--- config.mk ---
export PLATFORM = ihp-sg13g2
export DESIGN_NAME = mac_vert_col_sequencer
export DESIGN_NICKNAME = d
export VERILOG_FILES = /design/src/rtl/mac_vert_col_sequencer.sv
export SDC_FILE = /design/constraint.sdc
export NUM_CORES = 1
export LEC_CHECK = 0
export ABC_AREA = 1
export BUFFER_PORTS_ARGS = -buffer_cell sg13g2_buf_4
export CAP_MARGIN = 20
export CORE_MARGIN = 24
export CORE_UTILIZATION = 40
export CTS_CLUSTER_DIAMETER = 40
export DETAILED_ROUTE_END_ITERATION = 12
export PLACE_DENSITY = 0.79
export SETUP_SLACK_MARGIN = 0.2
export SLEW_MARGIN = 20
export SYNTH_ARGS = -nofsm -noshare
export SYNTH_HDL_FRONTEND = slang
export SYNTH_SLANG_ARGS = --single-unit
--- constraint.sdc ---
create_clock -name clk -period 1 [get_ports clk]
set_input_delay 0.05 -clock clk [delete_from_list [all_inputs] [get_ports clk]]
set_output_delay 0.05 -clock clk [all_outputs]
set_load 0.005 [all_outputs]
--- src/rtl/mac_vert_col_sequencer.sv ---
// mac_vert_col_sequencer: column/tile sequencer for a bit-serial vertical MAC with psum->accum pipe.
//  Optional perf counters: define MAC_SEQ_PERF_CNT_EN (otherwise perf_* ports read 0).
//  Ports: clk, reset (sync, active-high);
//         start_valid/start_ready + cfg_cols_m1/cfg_tiles_m1 : job request, cfg sampled at accept;
//         meta_valid/meta_ready : column-metadata stream, one column per handshake;
//         mac_en_acc, mac_load_accum, mac_column_idx, mac_is_msb, mac_zero_psum : MAC controls;
//         out_valid/out_ready : finished-accumulator handshake; busy : not idle;
//         perf_stall_cnt, perf_job_cnt : RUN stall cycles and completed jobs.
module mac_vert_col_sequencer #(
  parameter int COL_W  = 3,
  parameter int TILE_W = 8,
  parameter int PERF_W = 32
) (
  input  logic              clk,
  input  logic              reset,
  input  logic              start_valid,
  output logic              start_ready,
  input  logic [COL_W-1:0]  cfg_cols_m1,
  input  logic [TILE_W-1:0] cfg_tiles_m1,
  input  logic              meta_valid,
  output logic              meta_ready,
  output logic              mac_en_acc,
  output logic              mac_load_accum,
  output logic [COL_W-1:0]  mac_column_idx,
  output logic              mac_is_msb,
  output logic              mac_zero_psum,
  output logic              out_valid,
  input  logic              out_ready,
  output logic              busy,
  output logic [PERF_W-1:0] perf_stall_cnt,
  output logic [PERF_W-1:0] perf_job_cnt
);
  typedef enum logic [1:0] {IDLE, RUN, DRAIN, DONE} state_t;
  state_t             state_q, state_d;
  logic [COL_W-1:0]   cols_m1_q, cols_m1_d, col_cnt_q, col_cnt_d;
  logic [TILE_W-1:0]  tiles_m1_q, tiles_m1_d, tile_cnt_q, tile_cnt_d;
  logic               first_q, first_d;
  logic               run, fire, col_last, job_last;
  assign run      = state_q == RUN;
  assign fire     = run & meta_valid;
  assign col_last = col_cnt_q == '0;
  assign job_last = col_last & (tile_cnt_q == tiles_m1_q);
  assign start_ready    = state_q == IDLE;
  assign busy           = state_q != IDLE;
  assign meta_ready     = run;
  assign mac_zero_psum  = state_q == DRAIN;
  // DRAIN advances the pipe once more with a zero psum to commit the last column
  assign mac_en_acc     = fire | mac_zero_psum;
  assign mac_load_accum = fire & first_q;
  assign mac_column_idx = run ? col_cnt_q : '0;
  assign mac_is_msb     = run & (col_cnt_q == cols_m1_q);
  assign out_valid      = state_q == DONE;
  always_comb begin
    state_d    = state_q;
    cols_m1_d  = cols_m1_q;
    tiles_m1_d = tiles_m1_q;
    col_cnt_d  = col_cnt_q;
    tile_cnt_d = tile_cnt_q;
    first_d    = first_q;
    if (start_ready & start_valid) begin
      state_d    = RUN;
      cols_m1_d  = cfg_cols_m1;
      tiles_m1_d = cfg_tiles_m1;
      col_cnt_d  = cfg_cols_m1;
      tile_cnt_d = '0;
      first_d    = 1'b1;
    end
    if (fire) begin
      first_d    = 1'b0;
      col_cnt_d  = col_last ? cols_m1_q : col_cnt_q - COL_W'(1);
      // tile count stops at tiles_m1 so it never wraps past the configured range
      tile_cnt_d = (col_last & ~job_last) ? tile_cnt_q + TILE_W'(1) : tile_cnt_q;
      state_d    = job_last ? DRAIN : RUN;
    end
    if (state_q == DRAIN) state_d = DONE;
    if (out_valid & out_ready) state_d = IDLE;
  end
  always_ff @(posedge clk) begin
    if (reset) begin
      state_q    <= IDLE;
      cols_m1_q  <= '0;
      tiles_m1_q <= '0;
      col_cnt_q  <= '0;
      tile_cnt_q <= '0;
      first_q    <= 1'b0;
    end else begin
      state_q    <= state_d;
      cols_m1_q  <= cols_m1_d;
      tiles_m1_q <= tiles_m1_d;
      col_cnt_q  <= col_cnt_d;
      tile_cnt_q <= tile_cnt_d;
      first_q    <= first_d;
    end
  end
`ifdef MAC_SEQ_PERF_CNT_EN
  logic [PERF_W-1:0] stall_cnt_q, stall_cnt_d, job_cnt_q, job_cnt_d;
  always_comb begin
    stall_cnt_d = (run & ~meta_valid) ? stall_cnt_q + PERF_W'(1) : stall_cnt_q;
    job_cnt_d   = (out_valid & out_ready) ? job_cnt_q + PERF_W'(1) : job_cnt_q;
  end
  always_ff @(posedge clk) begin
    if (reset) begin
      stall_cnt_q <= '0;
      job_cnt_q   <= '0;
    end else begin
      stall_cnt_q <= stall_cnt_d;
      job_cnt_q   <= job_cnt_d;
    end
  end
  assign perf_stall_cnt = stall_cnt_q;
  assign perf_job_cnt   = job_cnt_q;
`else
  assign perf_stall_cnt = '0;
  assign perf_job_cnt   = '0;
`endif
endmodule

--- ihp-sg13g2_excerpts/config.mk ---
# From ihp-sg13g2/config.mk (excerpt)
# A value set with ?= is a default, which the design's own settings replace.
export DONT_USE_CELLS += \
sg13g2_lgcp_1 \
sg13g2_sighold \
sg13g2_slgcp_1 \
sg13g2_dfrbp_2
export CORE_MARGIN ?= 17.5
export PLACE_DENSITY ?= 0.65
export MIN_ROUTING_LAYER    ?= Metal2
export MAX_ROUTING_LAYER    ?= Metal5
--- ihp-sg13g2_excerpts/tech.lef ---
# From ihp-sg13g2/lef/sg13g2_tech.lef (excerpt)
LAYER Metal2
  TYPE ROUTING ;
  DIRECTION VERTICAL ;
  PITCH 0.48 ;
  WIDTH 0.20 ;
END Metal2
LAYER Metal3
  TYPE ROUTING ;
  DIRECTION HORIZONTAL ;
  PITCH 0.42 ;
  WIDTH 0.20 ;
END Metal3
LAYER Metal4
  TYPE ROUTING ;
  DIRECTION VERTICAL ;
  PITCH 0.48 ;
  WIDTH 0.20 ;
END Metal4
LAYER Metal5
  TYPE ROUTING ;
  DIRECTION HORIZONTAL ;
  PITCH 0.42 ;
  WIDTH 0.20 ;
END Metal5
# From ihp-sg13g2/lef/sg13g2_stdcell.lef (excerpt)
SITE CoreSite
  CLASS CORE ;
  SIZE 0.48 BY 3.78 ;
END CoreSite
--- ihp-sg13g2_excerpts/setRC.tcl ---
# From ihp-sg13g2/setRC.tcl (excerpt)
# kohm/um and pF/um, for estimates until the routed wires are extracted.
set_layer_rc -layer Metal2 -resistance 2.53519E-03 -capacitance 1.69121E-04
set_layer_rc -layer Metal3 -resistance 1.54329E-03 -capacitance 1.82832E-04
set_layer_rc -layer Metal4 -resistance 6.31424E-04 -capacitance 1.66454E-04
set_layer_rc -layer Metal5 -resistance 6.84051E-04 -capacitance 8.57431E-05
set_wire_rc -signal -resistance 2.07259E-03 -capacitance 1.73072E-04
set_wire_rc -clock -resistance 2.48603E-03 -capacitance 1.44812E-04
--- ihp-sg13g2_excerpts/cells.lib ---
/* Excerpt of the cell library that the flow read, with its values unchanged. Cells: for some kinds
   of gate, the type with the most total area after synthesis of run 1. Some cells of the worst
   setup path after synthesis of run 1 are included. Some of that path's arcs have their delay
   table, in full. The other tables are samples, cut to their first index points. Everything else is
   left out. */
/* ihp-sg13g2/lib/sg13g2_stdcell_typ_1p20V_25C.lib */
library (sg13g2_stdcell_typ_1p20V_25C) {
  delay_model : table_lookup;
  capacitive_load_unit (1,pf);
  leakage_power_unit : "1pW";
  time_unit : "1ns";
  voltage_unit : "1V";
  input_threshold_pct_fall : 50;
  input_threshold_pct_rise : 50;
  nom_temperature : 25;
  nom_voltage : 1.2;
  output_threshold_pct_fall : 50;
  output_threshold_pct_rise : 50;
  slew_lower_threshold_pct_fall : 20;
  slew_lower_threshold_pct_rise : 20;
  slew_upper_threshold_pct_fall : 80;
  slew_upper_threshold_pct_rise : 80;
  operating_conditions (sg13g2_stdcell_typ_1p20V_25C) {
    process : 1;
    temperature : 25;
    voltage : 1.2;
  }
  lu_table_template (TIMING_DELAY_7x7ds1) {
    variable_1 : input_net_transition;
    variable_2 : total_output_net_capacitance;
  }
  power_lut_template (passive_POWER_7x1ds1) {
    variable_1 : input_transition_time;
  }
  cell (sg13g2_a21oi_1) {
    area : 9.072;
    cell_leakage_power : 114.477;
    pin (Y) {
      direction : "output";
      function : "!((A1*A2)+B1)";
      max_capacitance : 0.3;
      timing () {
        related_pin : "A2";
        timing_sense : negative_unate;
        timing_type : combinational;
        cell_rise (TIMING_DELAY_7x7ds1) {
          index_1 ("0.0186, 0.0966, 0.174, 0.3294, 0.6408, 1.263, 2.5074");
          index_2 ("0.001, 0.0234, 0.039, 0.0648, 0.108, 0.18, 0.3");
          values ( \
            "0.0549455, 0.186451, 0.276798, 0.42621, 0.675843, 1.09195, 1.7847", \
            "0.0831245, 0.219637, 0.310125, 0.459486, 0.709508, 1.12567, 1.81979", \
            "0.100136, 0.247476, 0.338835, 0.488364, 0.738427, 1.15533, 1.84734", \
            "0.12236, 0.296557, 0.393826, 0.546295, 0.796906, 1.21322, 1.90683", \
            "0.149599, 0.375366, 0.487611, 0.654506, 0.914106, 1.33362, 2.02739", \
            "0.180584, 0.486707, 0.627909, 0.826543, 1.11728, 1.56075, 2.26428", \
            "0.221985, 0.635455, 0.826465, 1.08257, 1.43728, 1.94731, 2.70578" \
          );
        }
      }
    }
    pin (A1) {
      direction : "input";
      capacitance : 0.00301392;
    }
    pin (A2) {
      direction : "input";
      capacitance : 0.00304949;
    }
    pin (B1) {
      direction : "input";
      capacitance : 0.00287829;
    }
  }
  cell (sg13g2_buf_1) {
    area : 7.2576;
    cell_leakage_power : 110.317;
    pin (X) {
      direction : "output";
      function : "A";
      max_capacitance : 0.3;
    }
    pin (A) {
      direction : "input";
      capacitance : 0.00226339;
    }
  }
  cell (sg13g2_dfrbpq_1) {
    area : 48.9888;
    cell_leakage_power : 510.516;
    pin (Q) {
      direction : "output";
      function : "IQ";
      max_capacitance : 0.3;
    }
    pin (CLK) {
      direction : "input";
      capacitance : 0.00276968;
      internal_power () {
        rise_power (passive_POWER_7x1ds1) {
          index_1 ("0.0186, 0.0966");
          values ( \
            "0.0110468, 0.0106605" \
          );
        }
      }
    }
    pin (D) {
      direction : "input";
      capacitance : 0.00141962;
    }
    pin (RESET_B) {
      direction : "input";
      capacitance : 0.00508666;
    }
    ff (IQ,IQN) {
      clear : "RESET_B'";
      clocked_on : "CLK";
      next_state : "D";
    }
  }
  cell (sg13g2_nand2_1) {
    area : 7.2576;
    cell_leakage_power : 81.2456;
    pin (Y) {
      direction : "output";
      function : "!(A*B)";
      max_capacitance : 0.3;
      timing () {
        related_pin : "A";
        timing_sense : negative_unate;
        timing_type : combinational;
        cell_fall (TIMING_DELAY_7x7ds1) {
          index_1 ("0.0186, 0.0966, 0.174, 0.3294, 0.6408, 1.263, 2.5074");
          index_2 ("0.001, 0.0234, 0.039, 0.0648, 0.108, 0.18, 0.3");
          values ( \
            "0.0301493, 0.124142, 0.187883, 0.29313, 0.469409, 0.762919, 1.25192", \
            "0.0529312, 0.165599, 0.230177, 0.335584, 0.511926, 0.805905, 1.2946", \
            "0.0657727, 0.201198, 0.27019, 0.377409, 0.55381, 0.84744, 1.33675", \
            "0.083334, 0.257155, 0.338092, 0.455491, 0.636576, 0.930417, 1.41947", \
            "0.108238, 0.339725, 0.442995, 0.58445, 0.789091, 1.09727, 1.58804", \
            "0.142924, 0.458353, 0.594399, 0.778627, 1.03151, 1.38982, 1.91688", \
            "0.191579, 0.617376, 0.80621, 1.05328, 1.38733, 1.84044, 2.47157" \
          );
        }
      }
    }
    pin (A) {
      direction : "input";
      capacitance : 0.00288593;
    }
    pin (B) {
      direction : "input";
      capacitance : 0.00297812;
    }
  }
}
# The excerpt's cells in the synthesized netlist of run 1
[synth_cells_by_type]
columns = ["cell_type", "n", "total_area_um2"]
rows = [
  ["dfrbpq_1", 25, 1224.7],
  ["buf_1", 69, 500.8],
  ["a21oi_1", 29, 263.1],
  ["nand2_1", 25, 181.4],
  ["types not in the excerpt (19)", 102, 892.5],
  ["all cells", 250, 3062.6],
]

# Worst setup path after synthesis of run 1, arc by arc
# No wires, ideal clock.
[synth_launch]
path_type = "register -> register"
launch_clock_arrival_ns = 0.0000
[synth_path_arcs]
columns = ["cell_type", "arc", "edges", "in_slew_ns", "fanout", "load_pF", "cell_delay_ns", "out_arrival_ns"]
rows = [
  ["dfrbpq_1", "CLK->Q", "rise->rise", 0.0000, 5, 0.0150, 0.1880, 0.1880],
  ["inv_1", "A->Y", "rise->fall", 0.0708, 1, 0.0055, 0.0470, 0.2349],
  ["nor2_2", "B->Y", "fall->rise", 0.0330, 5, 0.0190, 0.0917, 0.3266],
  ["nand2_2", "A->Y", "rise->fall", 0.0971, 3, 0.0105, 0.0739, 0.4006],
  ["nor2_2", "B->Y", "fall->rise", 0.0564, 3, 0.0088, 0.0670, 0.4676],
  ["nor2b_2", "B_N->Y", "rise->rise", 0.0602, 2, 0.0090, 0.1226, 0.5902],
  ["nand2_2", "B->Y", "rise->fall", 0.0649, 9, 0.0287, 0.1127, 0.7030],
  ["nand2_2", "A->Y", "fall->rise", 0.1136, 8, 0.0234, 0.0878, 0.7908],
  ["nand2_1", "A->Y", "rise->fall", 0.0727, 1, 0.0030, 0.0555, 0.8463],
  ["a21oi_1", "A2->Y", "fall->rise", 0.0399, 1, 0.0014, 0.0651, 0.9114],
]
[synth_capture]
arrival_time_ns = 0.9114
required_time_ns = 0.8739
slack_ns = -0.0375

==> results of run 1 <==
state kept, by name (all words and copies together), names as in the netlist:
| register | flops |
|---|---|
| tiles_m1_q | 8 |
| cols_m1_q | 3 |
| tile_cnt_q | 8 |
| state_q | 2 |
| col_cnt_q | 3 |
| first_q | 1 |
per-stage QoR:
stage	hold slack, ns	std cells	worst slack (ns)	area (um^2)	util (%)
floorplan	0.1058	337	-0.03710	3701	-
global placement	0.2029	326	-0.01977	3821	52.60
detailed placement	0.2030	326	-0.07608	3821	52.60
CTS	0.01293	349	-0.02874	4394	60.49
global route	0.01336	351	-0.2208	4474	61.59
finish	0.02780	351	-0.1369	4474	61.59
worst reg2reg max path, delay by kind of cell, from the launching register on:
family          cells  stage delay (ns)
simple gates        7             0.69
flops               1             0.21
compound gates      1             0.07
buf+inv             1             0.04
repair_timing:
action,4_1_cts,5_1_grt
setup buffers,14,2
hold buffers,1,0
gates resized for setup,63,10
pin swaps,18,13
hold endpoints to repair,3,0
setup endpoints to repair,31,36
worst max path at each step:
stage / endpoint / startpoint / cells past startpoint
floorplan: tile_cnt_q[1] / state_q[0] / 9
global placement: state_q[0] / tile_cnt_q[0] / 7
detailed placement: state_q[0] / tile_cnt_q[0] / 7
CTS: tile_cnt_q[3] / state_q[0] / 9
global route: tile_cnt_q[6] / state_q[0] / 9
finish: tile_cnt_q[3] / state_q[0] / 9
cell type report:
cell class	count	area share [%]
flip-flops and latches	25	27.57
clock buffers	5	1.622
inverters	27	3.812
tie cells	89	14.44
multi-input cells	127	28.67
clock inverters	3	0.3650
repair buffers	75	23.52
routing by layer:
layer	GRT usage (%)	share of wire [%]	wire length, um
Metal5	0	0.081	7
Metal4	0.2290	7.3	630
Metal3	7.677	33	2859
Metal2	17.71	60	5188
power groups by stage:
stage | logic [W] | clock network (W) | registers [W]
3_5_place_dp | 0.000417 | 0 | 0.00149
2_1_floorplan | 0.000277 | 0 | 0.00149
5_1_grt | 0.000735 | 0.000466 | 0.00148
3_3_place_gp | 0.000405 | 0 | 0.00149
4_1_cts | 0.000600 | 0.000433 | 0.00147
6_report | 0.000676 | 0.000430 | 0.00148
synthesized netlist by cell type:
cell / count
a21o_1: 1
a21oi_1: 29
a221oi_1: 1
a22oi_1: 4
and4_1: 1
buf_1: 69
dfrbpq_1: 25
inv_1: 26
inv_2: 1
nand2_1: 25
nand2_2: 4
nand2b_1: 4
nand3_1: 10
nor2_1: 13
nor2_2: 2
nor2b_1: 1
nor2b_2: 1
nor3_1: 5
o21ai_1: 16
tiehi: 1
tielo: 1
xnor2_1: 9
xor2_1: 1
cells by family (layout without fill, tap and decap cells):
group | after synthesis | in the layout | synth area share (%)
AND/OR/NAND/NOR | 66 | 66 | 17.95
AO/OA/AOI/OAI | 51 | 51 | 15.64
XOR/XNOR | 10 | 10 | 4.740
other | 2 | 89 | 0.4740
buffers and inverters | 96 | 110 | 21.21
flip-flops | 25 | 25 | 39.99
==> results by group, run 1 <==
Critical path
  – Worst R2R Path Depth: 9
  – CP Capture Type: register
  – Crit-path cells: inv_2, nor2_2, nand2_2, nor2_2, nor2b_2, nand2_2, nand2_2, nand2_1, a21oi_1
  – Crit-path max FO: 8
  – Flop-to-flop setup slack: -0.14 ns
  – Crit path DAT: 1.20 ns
  – Worst EP required: 1.07 ns
  – CP top delay family: simple AND/OR/NAND/NOR gates
  – Setup CP Type: register to register
  – R2R Path Start: state_q[0]
  – End of the worst register-to-register path: tile_cnt_q[3]
  – Crit-path most repeated cell: nand2_2
  – Buf+Inv Stages, Crit Path: 1
  – Slowest CP cell: dfrbpq_2
  – Worst Setup Start Kind: register
  – Slowest stage delay, CP: 0.21 ns

Power and ir drop
  – Sequential share of power: 57.2%
  – Clk pwr share: 16.7%
  – Comb power frac: 26.2%
  – Total Power: 0.002582 W
  – Leak Pwr: 212.1 nW
  – Max VDD drop: 6050 uV
  – Sw Share: 23.83%
  – Power Density: 577.0 nW/um^2
  – Int Power: 0.001966 W
  – Switching power total: 0.0006153 W

Clocking
  – CTS buffer count: 5
  – CTS tree: built
  – Max Root-Sink Buffers: 2
  – Sink Count: 25
  – CTS root buf: buf_4
  – Clock transition at path regs: 0.05 ns
  – Worst skew pair latency: 0.20 ns
  – H-tree depth: 2

Routing
  – Routed Antenna Nets: 0
  – Vias: 1,735
  – Routed WL: 8686 um
  – Initial DRC count: 166
  – DRT Pass-1 Iters: 4
  – Drt wl/cell: 24.75 um
  – DRC viols: 0
  – Avg Vias per Cell: 4.943

Run
  – Max-cap viol count: 0

Logic synthesis
  – Sequential area share after synthesis: 39.99%
  – Yosys warnings: 1
  – Mapped Cells: 250
  – Yosys cell types: 23
  – Yosys top cell by area: dfrbpq_1
  – Synth top area share: 39.99%
  – Syn avg cell area: 12.25 um^2
  – Synthesized area: 3063 um^2
  – Synth Register Bits: 25
  – Largest cells by area after synthesis: dfrbpq_1 (40%), buf_1 (16%), a21oi_1 (8.6%)

STA
  – Fin worst setup slack: -0.1369 ns
  – Least-Margin Pin Slew: 0.2447 ns
  – Final Hold Fails: 0
  – Fmax: 879.6 MHz
  – Period utilization: 113.7%
  – Clock Skew: 0.006860 ns
  – Accumulated negative setup slack: -1.125 ns
  – Final worst path period need: 1.137 ns
  – Finish-stage setup viols: 13
  – Max Slew Vio Count: 0
  – Unrepaired setup endpoints after global routing: yes
  – Slew headroom: 90.24%
  – Pins over their fanout limit: 0

GRT
  – Overflow after GRT: 0
  – Global Route Usage Sum: 6.094%
  – Global-route wire length before repair: 12,230 um
  – Initial antenna violation count: 0
  – Vias in the first global route: 1,701
  – Largest net degree at the start of global routing: 9

Die
  – Initial Util: 42.16%
  – Die ar.: 18,360 um^2
  – DIE HEIGHT: 135.5 um
  – Ports: 91
  – Core outline area: 7265 um^2
  – Die W: 135.5 um
  – Row count: 22
  – Tap Count: 0

Place
  – Final HPWL DP: 6174 um
  – Port bufs: 26
  – GP Congestion: 0.5159

Worst hold path
  – Hold Path Depth: 2
  – Worst hold path type: input pin to register
  – Worst Hold Endpoint: first_q
  – Min-delay src: meta_valid

Layout
  – Sequential cell area: 1234 um^2
  – Fill cells: 340
  – Syn-to-layout area delta: 46.09%
  – Most frequent cells in the layout: tielo (64), buf_1 (28), tiehi (25)
  – Share of post-route cells with drive strength above 1: 26.78%
  – N_diodes: 0
  – Final #Nets: 366
  – Most common cell after layout, fill and taps aside: tielo
  – Multi-input logic area: 1283 um^2

Status
  – Outcome: finished, violations left
  – Failing checks: setup timing
(Power assumes the default switching activity.)
==> run 2, diff against run 1 <==
--- a/config.mk
+++ b/config.mk
@@ -13,7 +13,7 @@
 export CTS_CLUSTER_DIAMETER = 40
 export DETAILED_ROUTE_END_ITERATION = 12
 export PLACE_DENSITY = 0.79
-export SETUP_SLACK_MARGIN = 0.2
+export SETUP_SLACK_MARGIN = 0.15
 export SLEW_MARGIN = 20
 export SYNTH_ARGS = -nofsm -noshare
 export SYNTH_HDL_FRONTEND = slang
==> run 2 against run 1 <==
Compared with the run above:
- critical endpoint is now tile_cnt_q[7]
- core utilization rose by 2.2 points
- fmax up 0.20%
- final cell count is 4.8% higher
- critical path depth grew 1
- clock power is 2% lower
- routed wire length up 9.9%
- the run still ends with setup timing unresolved
==> results by group, run 2 (synthesis gave the netlist of run 1 again) <==
Place
  – Final HPWL DP: 6425 um (was 6174 um)
  – Post-Place Setup Slack: -0.04626 ns (was -0.07608 ns)
  – GP Congestion: 0.5373 (was 0.5159)
  – Dpl cell area: 3854 um^2 (was 3821 um^2)
  – Port bufs: 26 (unchanged)

Layout
  – Top flop regs: tile_cnt_q: 8 flops, tiles_m1_q: 8 flops (unchanged)
  – N_diodes: 0 (unchanged)
  – Syn-to-layout area delta: 51.36% (was 46.09%)
  – Most frequent cells in the layout: tielo (64), buf_1 (40), buf_4 (32) (was tielo (64), buf_1 (28), tiehi (25))
  – Final #Nets: 383 (was 366)
  – Most common cell after layout, fill and taps aside: tielo (unchanged)
  – Share of post-route cells with drive strength above 1: 28.53% (was 26.78%)
  – Core Util, Final: 63.81% (was 61.59%)
  – Post-route cell area: 4636 um^2 (was 4474 um^2)

Power and ir drop
  – Clk pwr share: 16.1% (was 16.7%)
  – Leak Pwr: 198.5 nW (was 212.1 nW)
  – Switching power total: 0.0006190 W (was 0.0006153 W)
  – Comb power frac: 27.2% (was 26.2%)
  – Int Power: 0.001985 W (was 0.001966 W)
  – Sw Share: 23.77% (was 23.83%)
  – Sequential share of power: 56.7% (was 57.2%)
  – Power Density: 561.7 nW/um^2 (was 577.0 nW/um^2)
  – Max VDD drop: 6288 uV (was 6050 uV)

Routing
  – Routed WL: 9550 um (was 8686 um)
  – Drt wl/cell: 25.95 um (was 24.75 um)
  – Vias: 1,817 (was 1,735)
  – Initial DRC count: 150 (was 166)
  – Avg Vias per Cell: 4.938 (was 4.943)
  – DRC viols: 0 (unchanged)
  – DRT Pass-1 Iters: 4 (unchanged)
  – Routed Antenna Nets: 0 (unchanged)

STA
  – Accumulated negative setup slack: -1.332 ns (was -1.125 ns)
  – Finish-stage setup viols: 19 (was 13)
  – Period utilization: 113.5% (was 113.7%)
  – Final Hold Fails: 0 (unchanged)
  – Pins over their fanout limit: 0 (unchanged)
  – Unrepaired setup endpoints after global routing: yes (unchanged)
  – Fin worst setup slack: -0.1346 ns (was -0.1369 ns)
  – Final hold slack: 0.03659 ns (was 0.02780 ns)
  – Final worst path period need: 1.135 ns (was 1.137 ns)
  – Clock Skew: 0.005986 ns (was 0.006860 ns)
  – Least-Margin Pin Slew: 0.2553 ns (was 0.2447 ns)
  – Fmax: 881.4 MHz (was 879.6 MHz)
  – Max Slew Vio Count: 0 (unchanged)
  – Slew headroom: 89.82% (was 90.24%)

Status
  – Failing checks: setup timing (unchanged)
  – Outcome: finished, violations left (unchanged)

Critical path
  – Worst Setup Start Kind: register (unchanged)
  – R2R Path Start: state_q[0] (unchanged)
  – Crit-path max FO: 3 (was 8)
  – Crit path DAT: 1.20 ns (about the same)
  – CP Capture Type: register (unchanged)
  – Setup CP Type: register to register (unchanged)
  – Worst EP required: 1.06 ns (was 1.07 ns)
  – Crit path launch: state_q[0] (unchanged)

Worst hold path
  – Min-delay src: cfg_cols_m1[1] (was meta_valid)
  – Worst hold path type: input pin to register (unchanged)

GRT
  – Initial antenna violation count: 0 (unchanged)
  – Largest net degree at the start of global routing: 9 (unchanged)
  – Vias in the first global route: 1,747 (was 1,701)
  – Overflow after GRT: 0 (unchanged)
  – Global Route Usage Sum: 6.311% (was 6.094%)
  – Global-route wire length before repair: 12,520 um (was 12,230 um)

Clocking
  – Clock transition at path regs: 0.05 ns (about the same)
  – CTS tree: built (unchanged)
  – Max Root-Sink Buffers: 2 (unchanged)
  – H-tree depth: 2 (unchanged)
  – CTS root buf: buf_4 (unchanged)
  – Sink Count: 25 (unchanged)
  – Worst skew pair latency: 0.19 ns (was 0.20 ns)
  – CTS buffer count: 5 (unchanged)

Die
  – Tap Count: 0 (unchanged)
  – DIE HEIGHT: 135.5 um (unchanged)
  – Ports: 91 (unchanged)
  – Die W: 135.5 um (unchanged)
  – Die ar.: 18,360 um^2 (unchanged)
  – Initial Util: 42.16% (unchanged)
  – Row count: 22 (unchanged)
  – Core outline area: 7265 um^2 (unchanged)

Run
  – Max-cap viol count: 0 (unchanged)
## run 2: critical path, stage by stage (launching register included)
cell,delay (ns)
dfrbpq_2,0.21
inv_4,0.03
nor2_2,0.07
nand2_2,0.10
nor2_2,0.07
nor2b_2,0.14
buf_1,0.10
buf_1,0.08
a21oi_1,0.08
nand2_1,0.06
a21oi_2,0.06
## run 2: path summary, 6_finish.rpt
path | slack [ns] | endpoint | cells past startpoint
worst min register to register | 0.31 | tiles_m1_q[3] | 2
worst max-delay path | -0.13 | tile_cnt_q[7] | 10
worst max register to register | -0.13 | tile_cnt_q[7] | 10
worst min-delay path | 0.04 | cols_m1_q[1] | 3
## run 2: stage by stage
stage	power [W]	instances
floorplan	0.001761	337
global placement	0.001895	331
detailed placement	0.001912	331
CTS	0.002506	359
global route	0.002710	368
finish	0.002604	368
## run 2: area by class of cell
cell class / count / area [um^2]
clock buffer: 5 / 72.58
clock inverter: 3 / 16.33
fill: 357 / 2629
inverter: 27 / 174.2
multi-input combinational: 127 / 1303
sequential: 25 / 1239
tie: 89 / 645.9
timing repair buffer: 92 / 1185
## run 2: routing by layer
metal / GRT usage, % / vias to the layer above / wire, um / part of all wire, %
Metal4: 0.6870 / 2 / 972 / 10
Metal1: - / 903 / - / -
Metal5: 0 / - / 1 / 0.010
Metal2: 17.81 / 781 / 5449 / 57
Metal3: 8.011 / 131 / 3127 / 33
## run 2: timing repair
item	4_1_cts	5_1_grt
setup endpoints to repair	30	34
endpoints found under the hold margin	2	0
resized for setup	60	21
setup buffers	18	9
hold buffers	2	0
pin swaps	17	18
## run 2: power by group through the flow
stage                     Clock, W  Combinational [W]  Sequential [W]
after floorplan                  0           0.000275         0.00149
after global placement           0           0.000410         0.00149
after detailed placement         0           0.000423         0.00149
after CTS                 0.000433           0.000602         0.00147
after global routing      0.000464           0.000766         0.00148
final                     0.000420           0.000707         0.00148
